===== src/rtl/dma_sync_fifo.sv =====
// DMA channel data buffer: single-clock FIFO with occupancy, watermark and sticky error flags.
// Define DMA_FIFO_FWFT_EN for first-word-fall-through reads; default is a registered read port.
module dma_sync_fifo #(
  parameter int DATA_WIDTH = 32,
  parameter int DEPTH      = 16,
  parameter int AF_LEVEL   = DEPTH - 2,
  parameter int AE_LEVEL   = 2
) (
  input  logic                         clk,
  input  logic                         rst_n,
  input  logic                         clr,
  input  logic                         wen,
  input  logic [DATA_WIDTH-1:0]        data_in,
  input  logic                         ren,
  output logic [DATA_WIDTH-1:0]        data_out,
  output logic                         rd_valid,
  output logic                         fifo_full,
  output logic                         fifo_empty,
  output logic                         almost_full,
  output logic                         almost_empty,
  output logic [$clog2(DEPTH):0]       fill_count,
  output logic                         overflow,
  output logic                         underflow
);
  localparam int AW = $clog2(DEPTH);
  localparam int CW = AW + 1;
  localparam logic [CW-1:0] FULL_L = CW'(DEPTH);
  localparam logic [CW-1:0] AF_L   = CW'(AF_LEVEL);
  localparam logic [CW-1:0] AE_L   = CW'(AE_LEVEL);

  if (DEPTH < 4 || (DEPTH & (DEPTH - 1)) != 0) begin : g_bad_depth
    $error("dma_sync_fifo: DEPTH must be a power of two and at least 4");
  end

  logic [DATA_WIDTH-1:0] mem_q [DEPTH];
  logic [CW-1:0]         wr_ptr_q, wr_ptr_d;
  logic [CW-1:0]         rd_ptr_q, rd_ptr_d;
  logic [CW-1:0]         cnt_q, cnt_d;
  logic                  ovf_q, ovf_d;
  logic                  unf_q, unf_d;
  logic                  wr_acc, rd_acc;

  // Acceptance is judged on pre-edge occupancy; clr masks both sides.
  assign wr_acc = wen && !fifo_full  && !clr;
  assign rd_acc = ren && !fifo_empty && !clr;

  always_comb begin
    wr_ptr_d = wr_ptr_q;
    rd_ptr_d = rd_ptr_q;
    cnt_d    = cnt_q;
    ovf_d    = ovf_q;
    unf_d    = unf_q;
    if (clr) begin
      wr_ptr_d = '0;
      rd_ptr_d = '0;
      cnt_d    = '0;
      ovf_d    = 1'b0;
      unf_d    = 1'b0;
    end else begin
      if (wr_acc) wr_ptr_d = wr_ptr_q + 1'b1;
      if (rd_acc) rd_ptr_d = rd_ptr_q + 1'b1;
      case ({wr_acc, rd_acc})
        2'b10:   cnt_d = cnt_q + 1'b1;
        2'b01:   cnt_d = cnt_q - 1'b1;
        default: cnt_d = cnt_q;
      endcase
      if (wen && fifo_full)  ovf_d = 1'b1;
      if (ren && fifo_empty) unf_d = 1'b1;
    end
  end

  always_ff @(posedge clk or negedge rst_n) begin
    if (!rst_n) begin
      wr_ptr_q <= '0;
      rd_ptr_q <= '0;
      cnt_q    <= '0;
      ovf_q    <= 1'b0;
      unf_q    <= 1'b0;
    end else begin
      wr_ptr_q <= wr_ptr_d;
      rd_ptr_q <= rd_ptr_d;
      cnt_q    <= cnt_d;
      ovf_q    <= ovf_d;
      unf_q    <= unf_d;
    end
  end

  // Storage carries no reset; contents are meaningless until written.
  always_ff @(posedge clk) begin
    if (wr_acc) mem_q[wr_ptr_q[AW-1:0]] <= data_in;
  end

  assign fill_count   = cnt_q;
  assign fifo_full    = (cnt_q == FULL_L);
  assign fifo_empty   = (cnt_q == '0);
  assign almost_full  = (cnt_q >= AF_L);
  assign almost_empty = (cnt_q <= AE_L);
  assign overflow     = ovf_q;
  assign underflow    = unf_q;

`ifdef DMA_FIFO_FWFT_EN
  // Head word is exposed directly; masked to zero while nothing is stored.
  assign data_out = fifo_empty ? '0 : mem_q[rd_ptr_q[AW-1:0]];
  assign rd_valid = !fifo_empty;
`else
  logic [DATA_WIDTH-1:0] dout_q;
  logic                  rvld_q;

  always_ff @(posedge clk or negedge rst_n) begin
    if (!rst_n) begin
      dout_q <= '0;
      rvld_q <= 1'b0;
    end else begin
      rvld_q <= rd_acc;
      if (rd_acc) dout_q <= mem_q[rd_ptr_q[AW-1:0]];
    end
  end

  assign data_out = dout_q;
  assign rd_valid = rvld_q;
`endif

endmodule

===== config.mk =====
export PLATFORM = asap7
export DESIGN_NAME = dma_sync_fifo
export DESIGN_NICKNAME = d
export VERILOG_FILES = /design/src/rtl/dma_sync_fifo.sv
export SDC_FILE = /design/constraint.sdc
export NUM_CORES = 1
export LEC_CHECK = 0
export BUFFER_PORTS_ARGS = -buffer_cell BUFx2_ASAP7_75t_R
export CORE_ASPECT_RATIO = 0.8
export CORE_MARGIN = 1
export CORE_UTILIZATION = 60
export CORNER = TC
export DETAILED_ROUTE_END_ITERATION = 8
export PLACE_DENSITY = 0.9
export SETUP_SLACK_MARGIN = 15.0
export SLEW_MARGIN = 20
export SYNTH_ARGS = -nofsm -noshare
export SYNTH_HDL_FRONTEND = slang
export SYNTH_SLANG_ARGS = --single-unit

===== constraint.sdc =====
# times in ps, capacitances in fF
create_clock -name clk -period 470 [get_ports clk]
set_input_delay 70.5 -clock clk [delete_from_list [all_inputs] [get_ports clk]]
set_output_delay 70.5 -clock clk [all_outputs]
set_load 0.5 [all_outputs]

==> summary.md, run 1 <==
| Metric | Value |
|---|---|
| WL final | 7260 µm |
| Register area share after synthesis | 0.455 |
| DRC | 0 |
| Chip width | between 20 and 30 µm |
| Overall routing resource usage | 0.119 |
| Number of antenna cells inserted | 0 |
| P_sw | 0.00108 W |
| Clock Latency Late Sink | 104 ps |
| Largest net degree at the start of global routing | roughly 110 |
| Worst setup margin | between 30 and 40 ps |
| Post-synth top area cell | DFFHQNx1 |
| Setup slack, reg-to-reg | around 33 ps |
| Post-DP HPWL | 4040 µm |
| Buf/Inv on CP | 4 |
| Synth top area share | 0.405 |
| Synth Instances | approximately 2.8k |
| RSZ-0062 raised after global routing | false |
| Relative slew slack | 0.344 |
| Register share of total power | 0.492 |
| CORE AREA | between 600 and 700 µm² |
| Router iterations before antenna repair | 4 |
| Final min period | 437 ps |
| Global route overflow | 0 |
| Final Hold Fails | 0 |
| Buffers on Ports | 80 |
| Slew @ Worst Pin | around 210 ps |
| Site row count | 81 |
| Worst EP required | about 550 ps |
| CTS tree | built |
| M4 WL | ~910 µm |
| Top cells by area, synth | DFFHQNx1 41%, NOR2x1 12%, OA211x2 9.2%, AO21x2 8.4%, NAND2x1 6.2% |
| Filler instances | between 2k and 3k |
| Outcome | complete, no violations |
| Setup TNS Final | 0 ps |
| Period utilisation layout | 0.930 |
| Critical Path Fanout Max | 6 |
| Final setup violation count | 0 |
| Slowest stage delay, CP | between 60 and 70 ps |
| WL M3 | between 3000 and 4000 µm |
| Routed length on M2 | 2490 µm |
| CP top delay family | simple AND/OR/NAND/NOR gates |
| Post-synthesis cell type count | 37 |
| Worst Path Arrival | 522 ps |
| CTS Buf Count | 28 |
| PD cells | 10,400 nW/µm² |
| Clk network pwr share | 0.260 |
| R2r endpoint | fill_count[3] |
| Peak VDD IR | ~4.3 mV |
| Final std cells w/o fill | just over 3k |
| Vias | ~24k |
| Vias in the first global route | between 20k and 25k |
| Worst setup path startpoint | fill_count[2] |
| First-pass GRT wire length | between 10,000 and 15,000 µm |
| Number of max-cap violations | 0 |
| Die area | 717 µm² |
| Total internal power | 0.00287 W |
| RD Place Congestion | 0.551 |
| Max Fclk | 2.29 GHz |
| # H-tree levels | 1 |
| Syn_area_per_cell | ~0.13 µm² |
| Static Leakage | between 300 and 400 nW |
| Die Y | roughly 24 µm |
| CP Launch Type | flop |
| Fin Hold WS | 9.09 ps |
| CP Cell Sequence | AND4x2 > NAND2x2 > INVx4 > OR3x2 > INVx4 > OAI21x1 > INVx1 > FAx1 > INVx1 > FAx1 > AND3x1 > AO221x1 > AO21x1 > NAND3x1 |
| Reg-to-reg startpoint | fill_count[2] |
| Mapped Area | about 370 µm² |
| Slowest-stage cell, CP | DFFASRHQNx1 |
| Routed Antenna Nets | 0 |
| Number of cells on the critical path | 14 |
| Vias per cell | between 7 and 8 |
| Gate power share | 0.247 |
| Layout cell share with drive strength beyond 1 | 0.282 |
| NumNets Final | between 2k and 3k |
| Switching Share | 0.274 |
| Place WS | between 20 and 25 ps |
| Max Buffers Root-to-Sink | 3 |
| Initial core utilization | 0.609 |
| Yosys reg bits | between 500 and 600 |
| Ports | just over 80 |
| Reg2Reg Depth | 14 |
| Setup crit end kind | flop |
| Syn-to-layout area delta | 3.48% |
| Root Buffer | BUFx8 |
| Reg clk slew, reported paths | 18 ps |
| Slew Limit Fails | 0 |
| CP Capture Point | fill_count[3] |
| Clock skew | about 12 ps |
| WL/cell | around 2.4 µm |
| DP Cell Count | 2,968 |
| Min-Delay Path Class | in2async |
| Clk sinks | 560 |
| WS Path Type | reg2reg |
| Synth Warn # | 1 |
| DR iter-0 viols | about 750 |
-- cells in the final DEF, fill, tap and decap left out, types with 2 or more instances in the layout --
cell         instances
INVx1              307
OAI22x1              2
BUFx2               84
FAx1                 2
NAND2x1            262
DFFASRHQNx1         48
AND3x1              18
BUFx4f               6
NOR2x1             519
AO21x2             302
OR5x1               65
AO21x1             218
OA211x2            289
INVx4                2
DFFHQNx1           512
AND4x1               6
AND2x2              11
NAND2x2              2
BUFx10              10
INVx3                4
BUFx24               4
BUFx16f             26
OA21x2               4
BUFx6f              19
BUFx3               21
OR3x1                7
TIEHIx1             48
AOI211x1             2
OAI21x1              2
BUFx8                4
-- registers in the layout, indices dropped and copies added, names as in the netlist --
register / count
fill_count: 5
overflow: 1
rd_ptr_q: 4
data_out: 32
underflow: 1
mem_q: 512
rd_valid: 1
wr_ptr_q: 4
-- what timing repair did --
item / in CTS / in global routing
setup endpoints to repair: 0 / 1
endpoints found under the hold margin: 12 / 0
hold buffers: 2 / 0
setup buffers: 0 / 1
resized for setup: 0 / 0
-- worst min path at each step --
stage                          endpoint  slack, ps  depth (start not counted)
after floorplan             data_out[0]         49                          0
after global placement    fill_count[0]         64                          1
after detailed placement  fill_count[0]         66                          1
after global routing       mem_q[7][30]          7                          2
final                     fill_count[2]          9                          2
after CTS                      overflow          8                          3
-- worst register-to-register path: cells and delay by family (launching register included) --
family / cells / stage delay, ps
compound gates: 3 / 69
flops: 1 / 64
simple gates: 5 / 152
fa+ha+maj: 2 / 64
buf+inv: 4 / 71
-- power groups by stage --
stage	clock network, W	registers [W]	logic, W
after floorplan	0	0.00198	0.000814
after global placement	0	0.00199	0.000948
after detailed placement	0	0.00200	0.000964
after CTS	0.00103	0.00195	0.000971
after global routing	0.00106	0.00196	0.00102
final	0.00103	0.00195	0.000978
-- layout make-up --
type | instances | area [µm²] | share of cell area
flip-flops and latches | 560 | 167 | 0.440
multi-input cells | 1722 | 167 | 0.437
inverters | 310 | 13.7 | 0.0361
repair buffers | 129 | 12.2 | 0.0321
clock buffers | 45 | 12.0 | 0.0315
well taps | 203 | 5.92 | 0.0155
tie cells | 48 | 2.10 | 0.00551
clock inverters | 6 | 0.816 | 0.00214
-- routing by layer --
| metal | track usage | part of all wire | vias to the layer above |
|---|---|---|---|
| M7 | 0 | 0 | - |
| M6 | 0 | 0 | 0 |
| M5 | 0.0207 | 0.028 | 2 |
| M4 | 0.0180 | 0.13 | 150 |
| M3 | 0.258 | 0.50 | 1651 |
| M2 | 0.283 | 0.34 | 12800 |
| M1 | - | - | 9205 |
-- logic make-up (layout without fill, tap and decap cells) --
logic type | Yosys count | after routing | synth area share
and+or+nand+nor | 898 | 898 | 0.220
AOI/OAI and AO/OA | 821 | 821 | 0.231
DFF | 560 | 560 | 0.455
buffers and inverters | 552 | 490 | 0.0923
adders and majority gates | 2 | 2 | 0.00111
other | 1 | 48 | 0.000119
xor gates and xnor gates | 1 | 1 | 0.000436
-- through the flow --
| step | utilization | total power, W | cell area (µm²) |
|---|---|---|---|
| floorplan | - | 0.00279 | 370 |
| global placement | 0.608 | 0.00294 | 368 |
| detailed placement | 0.608 | 0.00296 | 368 |
| CTS | 0.629 | 0.00395 | 381 |
| global route | 0.630 | 0.00404 | 381 |
| finish | 0.630 | 0.00395 | 381 |
-- synthesized netlist by cell type (all sizes together) --
library cell,number
AND2,11
AND3,18
AND4,7
AND5,1
AO21,520
AO221,1
AOI21,1
AOI211,2
BUF,242
DFFASRHQN,48
DFFHQN,512
FA,2
INV,310
NAND2,264
NAND3,1
NOR2,519
NOR3,1
OA21,4
OA211,289
OAI21,2
OAI22,2
OR2,2
OR3,8
OR4,1
OR5,65
TIEHI,1
XOR2,1
No activity file was read; power rests on OpenSTA's default activity.
==> run 2: changes to the inputs <==
Settings changed: PLACE_DENSITY 0.9 to 0.79, RECOVER_POWER set to 50.
==> run 2 against run 1 <==
Against the previous run:
- setup slack worse by 9.9 ps
- critical path depth is 4 lower
- via count fell by 0.11%
- register-to-register slack worse by 9.9 ps
- flip-flop and latch count unchanged
- clock power about the same
- first-iteration DRC count shrank 11%
- largest power group unchanged
- wire length increased by 2.1%
==> summary.md, run 2 (synthesis gave the netlist of run 1 again) <==
| Metric | Value |
|---|---|
| Min-Delay Path Class | in2async (unchanged) |
| Number of max-cap violations | 0 (unchanged) |
| Outcome | complete, no violations (unchanged) |
| Final Hold Fails | 0 (unchanged) |
| Reg clk slew, reported paths | 18 ps (about the same) |
| Max FFs per register | 512 (unchanged) |
| Max Buffers Root-to-Sink | 3 (unchanged) |
| Setup TNS Final | 0 ps (unchanged) |
| Slowest-stage cell, CP | BUFx3 (was DFFASRHQNx1) |
| CORE AREA | 605 µm² (unchanged) |
| Ports | 81 (unchanged) |
| Routed length on M2 | 2820 µm (was 2490 µm) |
| RSZ-0062 raised after global routing | false (unchanged) |
| Tot Pwr | 0.00397 W (was 0.00395 W) |
| WL final | 7420 µm (was 7260 µm) |
| DRC | 0 (unchanged) |
| Clock Latency Late Sink | 102 ps (was 104 ps) |
| Register area | 167 µm² (unchanged) |
| Die Y | 24.2 µm (unchanged) |
| Worst Path Arrival | 535 ps (was 522 ps) |
| Multi-input logic area | 167 µm² (about the same) |
| Buffers on Ports | 80 (unchanged) |
| NumNets Final | 2,840 (was 2,838) |
| Slew Limit Fails | 0 (unchanged) |
| Period utilisation layout | 0.951 (was 0.930) |
| PD cells | 10,400 nW/µm² (about the same) |
| Root Buffer | BUFx8 (unchanged) |
| Syn-to-layout area delta | 3.34% (was 3.48%) |
| Layout cell share with drive strength beyond 1 | 0.283 (was 0.282) |
| Largest net degree at the start of global routing | 127 (was 106) |
| CTS Buf Count | 28 (unchanged) |
| Worst EP required | 558 ps (was 555 ps) |
| Filler instances | 3,012 (was 2,658) |
| Peak VDD IR | 3.62 mV (was 4.32 mV) |
| Setup crit end kind | flop (unchanged) |
| Clk sinks | 560 (unchanged) |
| # H-tree levels | 1 (unchanged) |
| Final min period | 447 ps (was 437 ps) |
| Overall routing resource usage | 0.122 (was 0.119) |
| CP Launch Type | flop (unchanged) |
| Setup slack, reg-to-reg | 23 ps (was 33 ps) |
| Static Leakage | 347 nW (was 350 nW) |
| DR iter-0 viols | 667 (was 752) |
| Clock skew | 11.3 ps (was 11.6 ps) |
| Relative slew slack | 0.131 (was 0.344) |
| CP Cell Sequence | AND4x2 > NAND2x1 > INVx4 > OR3x2 > INVx4 > BUFx3 > NAND2x2 > BUFx6f > OR5x1 > OA211x2 (was AND4x2 > NAND2x2 > INVx4 > OR3x2 > INVx4 > OAI21x1 > INVx1 > FAx1 > INVx1 > FAx1 > AND3x1 > AO221x1 > AO21x1 > NAND3x1) |
| Router iterations before antenna repair | 4 (unchanged) |
| CP top delay family | simple AND/OR/NAND/NOR gates (unchanged) |
| Global route overflow | 0 (unchanged) |
| Max Fclk | 2.24 GHz (was 2.29 GHz) |
| WL M3 | 3680 µm (was 3660 µm) |
| Slowest stage delay, CP | 70 ps (was 64 ps) |
| Slew @ Worst Pin | 278 ps (was 210 ps) |
| Worst setup margin | 22.8 ps (was 32.7 ps) |
| Buf/Inv on CP | 4 (unchanged) |
| Number of antenna cells inserted | 0 (unchanged) |
| Post-CTS Setup Bufs | 0 (unchanged) |
| Vias in the first global route | 21.7k (was 21.9k) |
| M4 WL | 743 µm (was 912 µm) |
| Final setup violation count | 0 (unchanged) |
| First-pass GRT wire length | 11,400 µm (was 11,300 µm) |
| WS Path Type | reg2reg (unchanged) |
| Critical Path Fanout Max | 40 (was 6) |
| CTS tree | built (unchanged) |
| Chip width | 29.7 µm (unchanged) |
| Initial core utilization | 0.609 (unchanged) |
| Place WS | 38.2 ps (was 23.7 ps) |
| Site row count | 81 (unchanged) |
| RD Place Congestion | 0.556 (was 0.551) |
| Vias | 23.8k (about the same) |
| Commonest cells after routing, fill and taps aside | 519 x NOR2x1, 512 x DFFHQNx1, 307 x INVx1, 302 x AO21x2, 289 x OA211x2 (unchanged) |
| Vias per cell | 7.87 (was 7.89) |
| Commonest non-fill, non-tap cell in the layout | NOR2x1 (unchanged) |
| Crit-path most repeated cell | INVx4 |
| Routed Antenna Nets | 0 (unchanged) |
| WL/cell | 2.45 µm (was 2.40 µm) |
| Die area | 717 µm² (unchanged) |
| Post-DP HPWL | 4030 µm (was 4040 µm) |
==> run 2: cell type report <==
cell class              instances  area share
clock buffers                  38      0.0306
clock inverters                14     0.00506
inverters                     310      0.0361
multi-input cells            1722       0.438
flip-flops and latches        560       0.440
well taps                     203      0.0156
tie cells                      48     0.00552
repair buffers                131      0.0290
==> run 2: power breakdown <==
group | internal (W) | switching (W)
Combinational | 0.000535 | 0.000439
Sequential | 0.00179 | 0.000155
Clock | 0.000548 | 0.000504
Total | 0.00287 | 0.00110
==> run 2: final timing paths <==
path | startpoint | to | cells past startpoint
worst max-delay path | fill_count[0] | data_out[17] | 10
worst max register to register | fill_count[0] | data_out[17] | 10
worst min-delay path | rst_n | overflow | 2
worst min register to register | mem_q[1][6] | mem_q[1][6] | 2
min in group clk | wen | overflow | 3
max in group asynchronous | rst_n | data_out[14] | 3
==> run 2: layer usage <==
layer,part of all wire,up-vias,GRT usage
M3,0.50,1370,0.261
M4,0.10,135,0.0155
M6,0,0,0
M7,0,-,0
M2,0.38,13100,0.295
M1,-,9211,-
M5,0.024,2,0.0191
==> run 2: per-stage QoR <==
| stage | cell area, µm² | util | hold slack [ps] | std cells |
|---|---|---|---|---|
| global placement | 368 | 0.608 | 67.1 | 2972 |
| detailed placement | 368 | 0.608 | 67.6 | 2972 |
| floorplan | 370 | - | 49.3 | 2882 |
| global route | 380 | 0.629 | 5.56 | 3026 |
| CTS | 382 | 0.631 | 4.61 | 3026 |
| finish | 380 | 0.629 | 8.29 | 3026 |
==> run 2: timing repair <==
action / 4_1_cts / 5_1_grt
hold buffers: 2 / 0
hold endpoints to repair: 6 / 0
gates resized for setup: 0 / 0
setup endpoints to repair: 0 / 0
==> run 3: changes to the inputs <==
Settings changed: CORE_UTILIZATION 60 to 55, PLACE_DENSITY 0.79 to 0.74.
==> run 3 against run 2 <==
Against the previous run:
- register-to-register slack barely moved
- critical endpoint is now mem_q[14][20]
- largest power group unchanged
- the run now ends with negative hold slack unresolved
- largest cell class unchanged
- setup slack improved by 1.1 ps
- sequential share of layout area barely moved
- design area barely moved
- critical path depth fell by 3
- flip-flop and latch count did not move
- worst hold slack got worse by 11 ps
- sequential power barely moved
- die area rose by 8.4%
==> summary.md, run 3 (synthesis gave the netlist of run 1 again) <==
| Metric | Value |
|---|---|
| Die area | 778 µm² (was 717 µm²) |
| Clk network pwr share | 0.254 (was 0.265) |
| CP Cell Sequence | INVx1 > AOI211x1 > BUFx2 > AND3x1 > BUFx3 > NOR2x1 > AO21x2 (was AND4x2 > NAND2x1 > INVx4 > OR3x2 > INVx4 > BUFx3 > NAND2x2 > BUFx6f > OR5x1 > OA211x2) |
| Vias in the first global route | 21.2k (was 21.7k) |
| Final Hold Fails | 3 (was 0) |
| Router iterations before antenna repair | 4 (unchanged) |
| Chip width | 30.9 µm (was 29.7 µm) |
| DR iter-0 viols | 624 (was 667) |
| Setup TNS Final | 0 ps (unchanged) |
| CORE AREA | 663 µm² (was 605 µm²) |
| First-pass GRT wire length | 11,400 µm (about the same) |
| Register share of total power | 0.495 (was 0.489) |
| # H-tree levels | 1 (unchanged) |
| Reg clk slew, reported paths | 23 ps (was 18 ps) |
| Fin Hold WS | -2.91 ps (was 8.29 ps) |
| DP Cell Count | 2,983 (was 2,972) |
| Layout cell share with drive strength beyond 1 | 0.284 (was 0.283) |
| Buffers on Ports | 80 (unchanged) |
| RD Place Congestion | 0.548 (was 0.556) |
| RSZ-0062 raised after global routing | false (unchanged) |
| Max Fclk | 2.24 GHz (about the same) |
| P_sw | 0.00107 W (was 0.00110 W) |
| Die Y | 25.1 µm (was 24.2 µm) |
| Final std cells w/o fill | 3,040 (was 3,026) |
| WS Path Type | reg2reg (unchanged) |
| Max FFs per register | 512 (unchanged) |
| Outcome | complete, but fails checks (was complete, no violations) |
| Setup slack, reg-to-reg | 24 ps (was 23 ps) |
| Critical Path Fanout Max | 64 (was 40) |
| Slowest stage delay, CP | 94 ps (was 70 ps) |
| R2r endpoint | mem_q[14][20] (was data_out[17]) |
| WL final | 7470 µm (was 7420 µm) |
| Initial core utilization | 0.555 (was 0.609) |
| Slew Limit Fails | 0 (unchanged) |
| Worst EP required | 559 ps (was 558 ps) |
| Vias | 23.9k (was 23.8k) |
| Peak VDD IR | 4.30 mV (was 3.62 mV) |
| Vias per cell | 7.85 (was 7.87) |
| CP Launch Type | flop (unchanged) |
| Final min period | 446 ps (was 447 ps) |
| Routed Antenna Nets | 0 (unchanged) |
| Relative slew slack | 0.137 (was 0.131) |
| PD cells | 10,300 nW/µm² (was 10,400 nW/µm²) |
| NumNets Final | 2,845 (was 2,840) |
| Failing checks | negative hold slack |
| Slowest-stage cell, CP | BUFx3 (unchanged) |
| Global route overflow | 0 (unchanged) |
| Clk sinks | 560 (unchanged) |
| Reg-to-reg startpoint | fill_count[4] (was fill_count[0]) |
| Reg2Reg Depth | 7 (was 10) |
| Commonest non-fill, non-tap cell in the layout | NOR2x1 (unchanged) |
| Worst Path Arrival | 535 ps (about the same) |
| Setup crit end kind | flop (unchanged) |
| DRC | 0 (unchanged) |
| Largest net degree at the start of global routing | 248 (was 127) |
| Site row count | 85 (was 81) |
| Final setup violation count | 0 (unchanged) |
| Overall routing resource usage | 0.112 (was 0.122) |
| Number of antenna cells inserted | 0 (unchanged) |
| CTS Buf Count | 28 (unchanged) |
| Max Buffers Root-to-Sink | 3 (unchanged) |
| Slew @ Worst Pin | 276 ps (was 278 ps) |
| Post-DP HPWL | 4070 µm (was 4030 µm) |
| Min-Delay Path Class | in2async (unchanged) |
| Period utilisation layout | 0.949 (was 0.951) |
| Gate power share | 0.250 (was 0.246) |
| Ports | 81 (unchanged) |
| Clock skew | 13.0 ps (was 11.3 ps) |
| Commonest cells after routing, fill and taps aside | 519 x NOR2x1, 512 x DFFHQNx1, 307 x INVx1, 302 x AO21x2, 289 x OA211x2 (unchanged) |
| Number of max-cap violations | 0 (unchanged) |
| WL/cell | 2.46 µm (was 2.45 µm) |
| CTS tree | built (unchanged) |
| Clock Latency Late Sink | 103 ps (was 102 ps) |
| Switching Share | 0.273 (was 0.277) |
| Syn-to-layout area delta | 3.38% (was 3.34%) |
| Static Leakage | 349 nW (was 347 nW) |
| Root Buffer | BUFx8 (unchanged) |
| Total internal power | 0.00285 W (was 0.00287 W) |
-- run 3: changes by cell type in the layout (fill, tap and decap cells not counted), sizes merged --
cell,previous run,this run
BUF,169,181
INV,321,316
CKINVDC,3,0
-- run 3: area by class of cell --
| cell class | instances | area, µm² |
|---|---|---|
| fillers | 3291 | 282 |
| flip-flops and latches | 560 | 167 |
| multi-input cells | 1722 | 167 |
| inverters | 310 | 13.7 |
| repair buffers | 136 | 12.4 |
| clock buffers | 45 | 11.6 |
| well taps | 213 | 6.21 |
| tie cells | 48 | 2.10 |
| clock inverters | 6 | 0.467 |
-- run 3: per-stage QoR --
stage | total power [W] | instance area (µm²) | hold slack, ps | setup slack (ps) | utilization
after floorplan | 0.00279 | 370 | 49.3 | 34.5 | -
after global placement | 0.00295 | 368 | 65.2 | 36.9 | 0.556
after detailed placement | 0.00297 | 368 | 67.5 | 24.4 | 0.556
after CTS | 0.00393 | 381 | 1.49 | 27.3 | 0.574
after global routing | 0.00403 | 381 | -0.271 | 11.5 | 0.574
final | 0.00392 | 381 | -2.91 | 23.9 | 0.574
-- run 3: worst max-delay path: cells and delay by family (launching register included) --
kind / cells / cell delay, ps
AO/OA/AOI/OAI: 2 / 51
AND/OR/NAND/NOR: 2 / 72
flip-flops: 1 / 80
buffers and inverters: 3 / 176
-- run 3: timing repair --
action	4_1_cts	5_1_grt
setup buffers	0	3
endpoints found under the hold margin	1	0
hold buffers	1	0
gates resized for setup	0	1
endpoints found under the setup margin	0	8
-- run 3: power by group through the flow --
stage / Clock (W) / Sequential [W] / Combinational (W)
floorplan: 0 / 0.00198 / 0.000814
detailed placement: 0 / 0.00199 / 0.000971
finish: 0.000998 / 0.00194 / 0.000982
global route: 0.00104 / 0.00195 / 0.00103
global placement: 0 / 0.00199 / 0.000961
CTS: 0.00100 / 0.00195 / 0.000976
-- run 3: layer usage --
metal	vias to the layer above	track usage	routed length, µm
M1	9219	-	-
M2	13200	0.281	2960
M3	1309	0.231	3610
M4	154	0.0124	697
M5	2	0.0188	196
M6	0	0	0
M7	-	0	0
-- run 3: worst max-delay path by stage --
stage                  start  slack (ps)             to  cells past startpoint
2_1_floorplan  fill_count[2]          35  fill_count[3]                     14
3_3_place_gp   fill_count[0]          37  fill_count[3]                     14
3_5_place_dp   fill_count[0]          24  fill_count[3]                     14
4_1_cts        fill_count[0]          27   data_out[20]                     10
5_1_grt        fill_count[0]          12  fill_count[3]                     14
6_report       fill_count[4]          24  mem_q[14][20]                      7
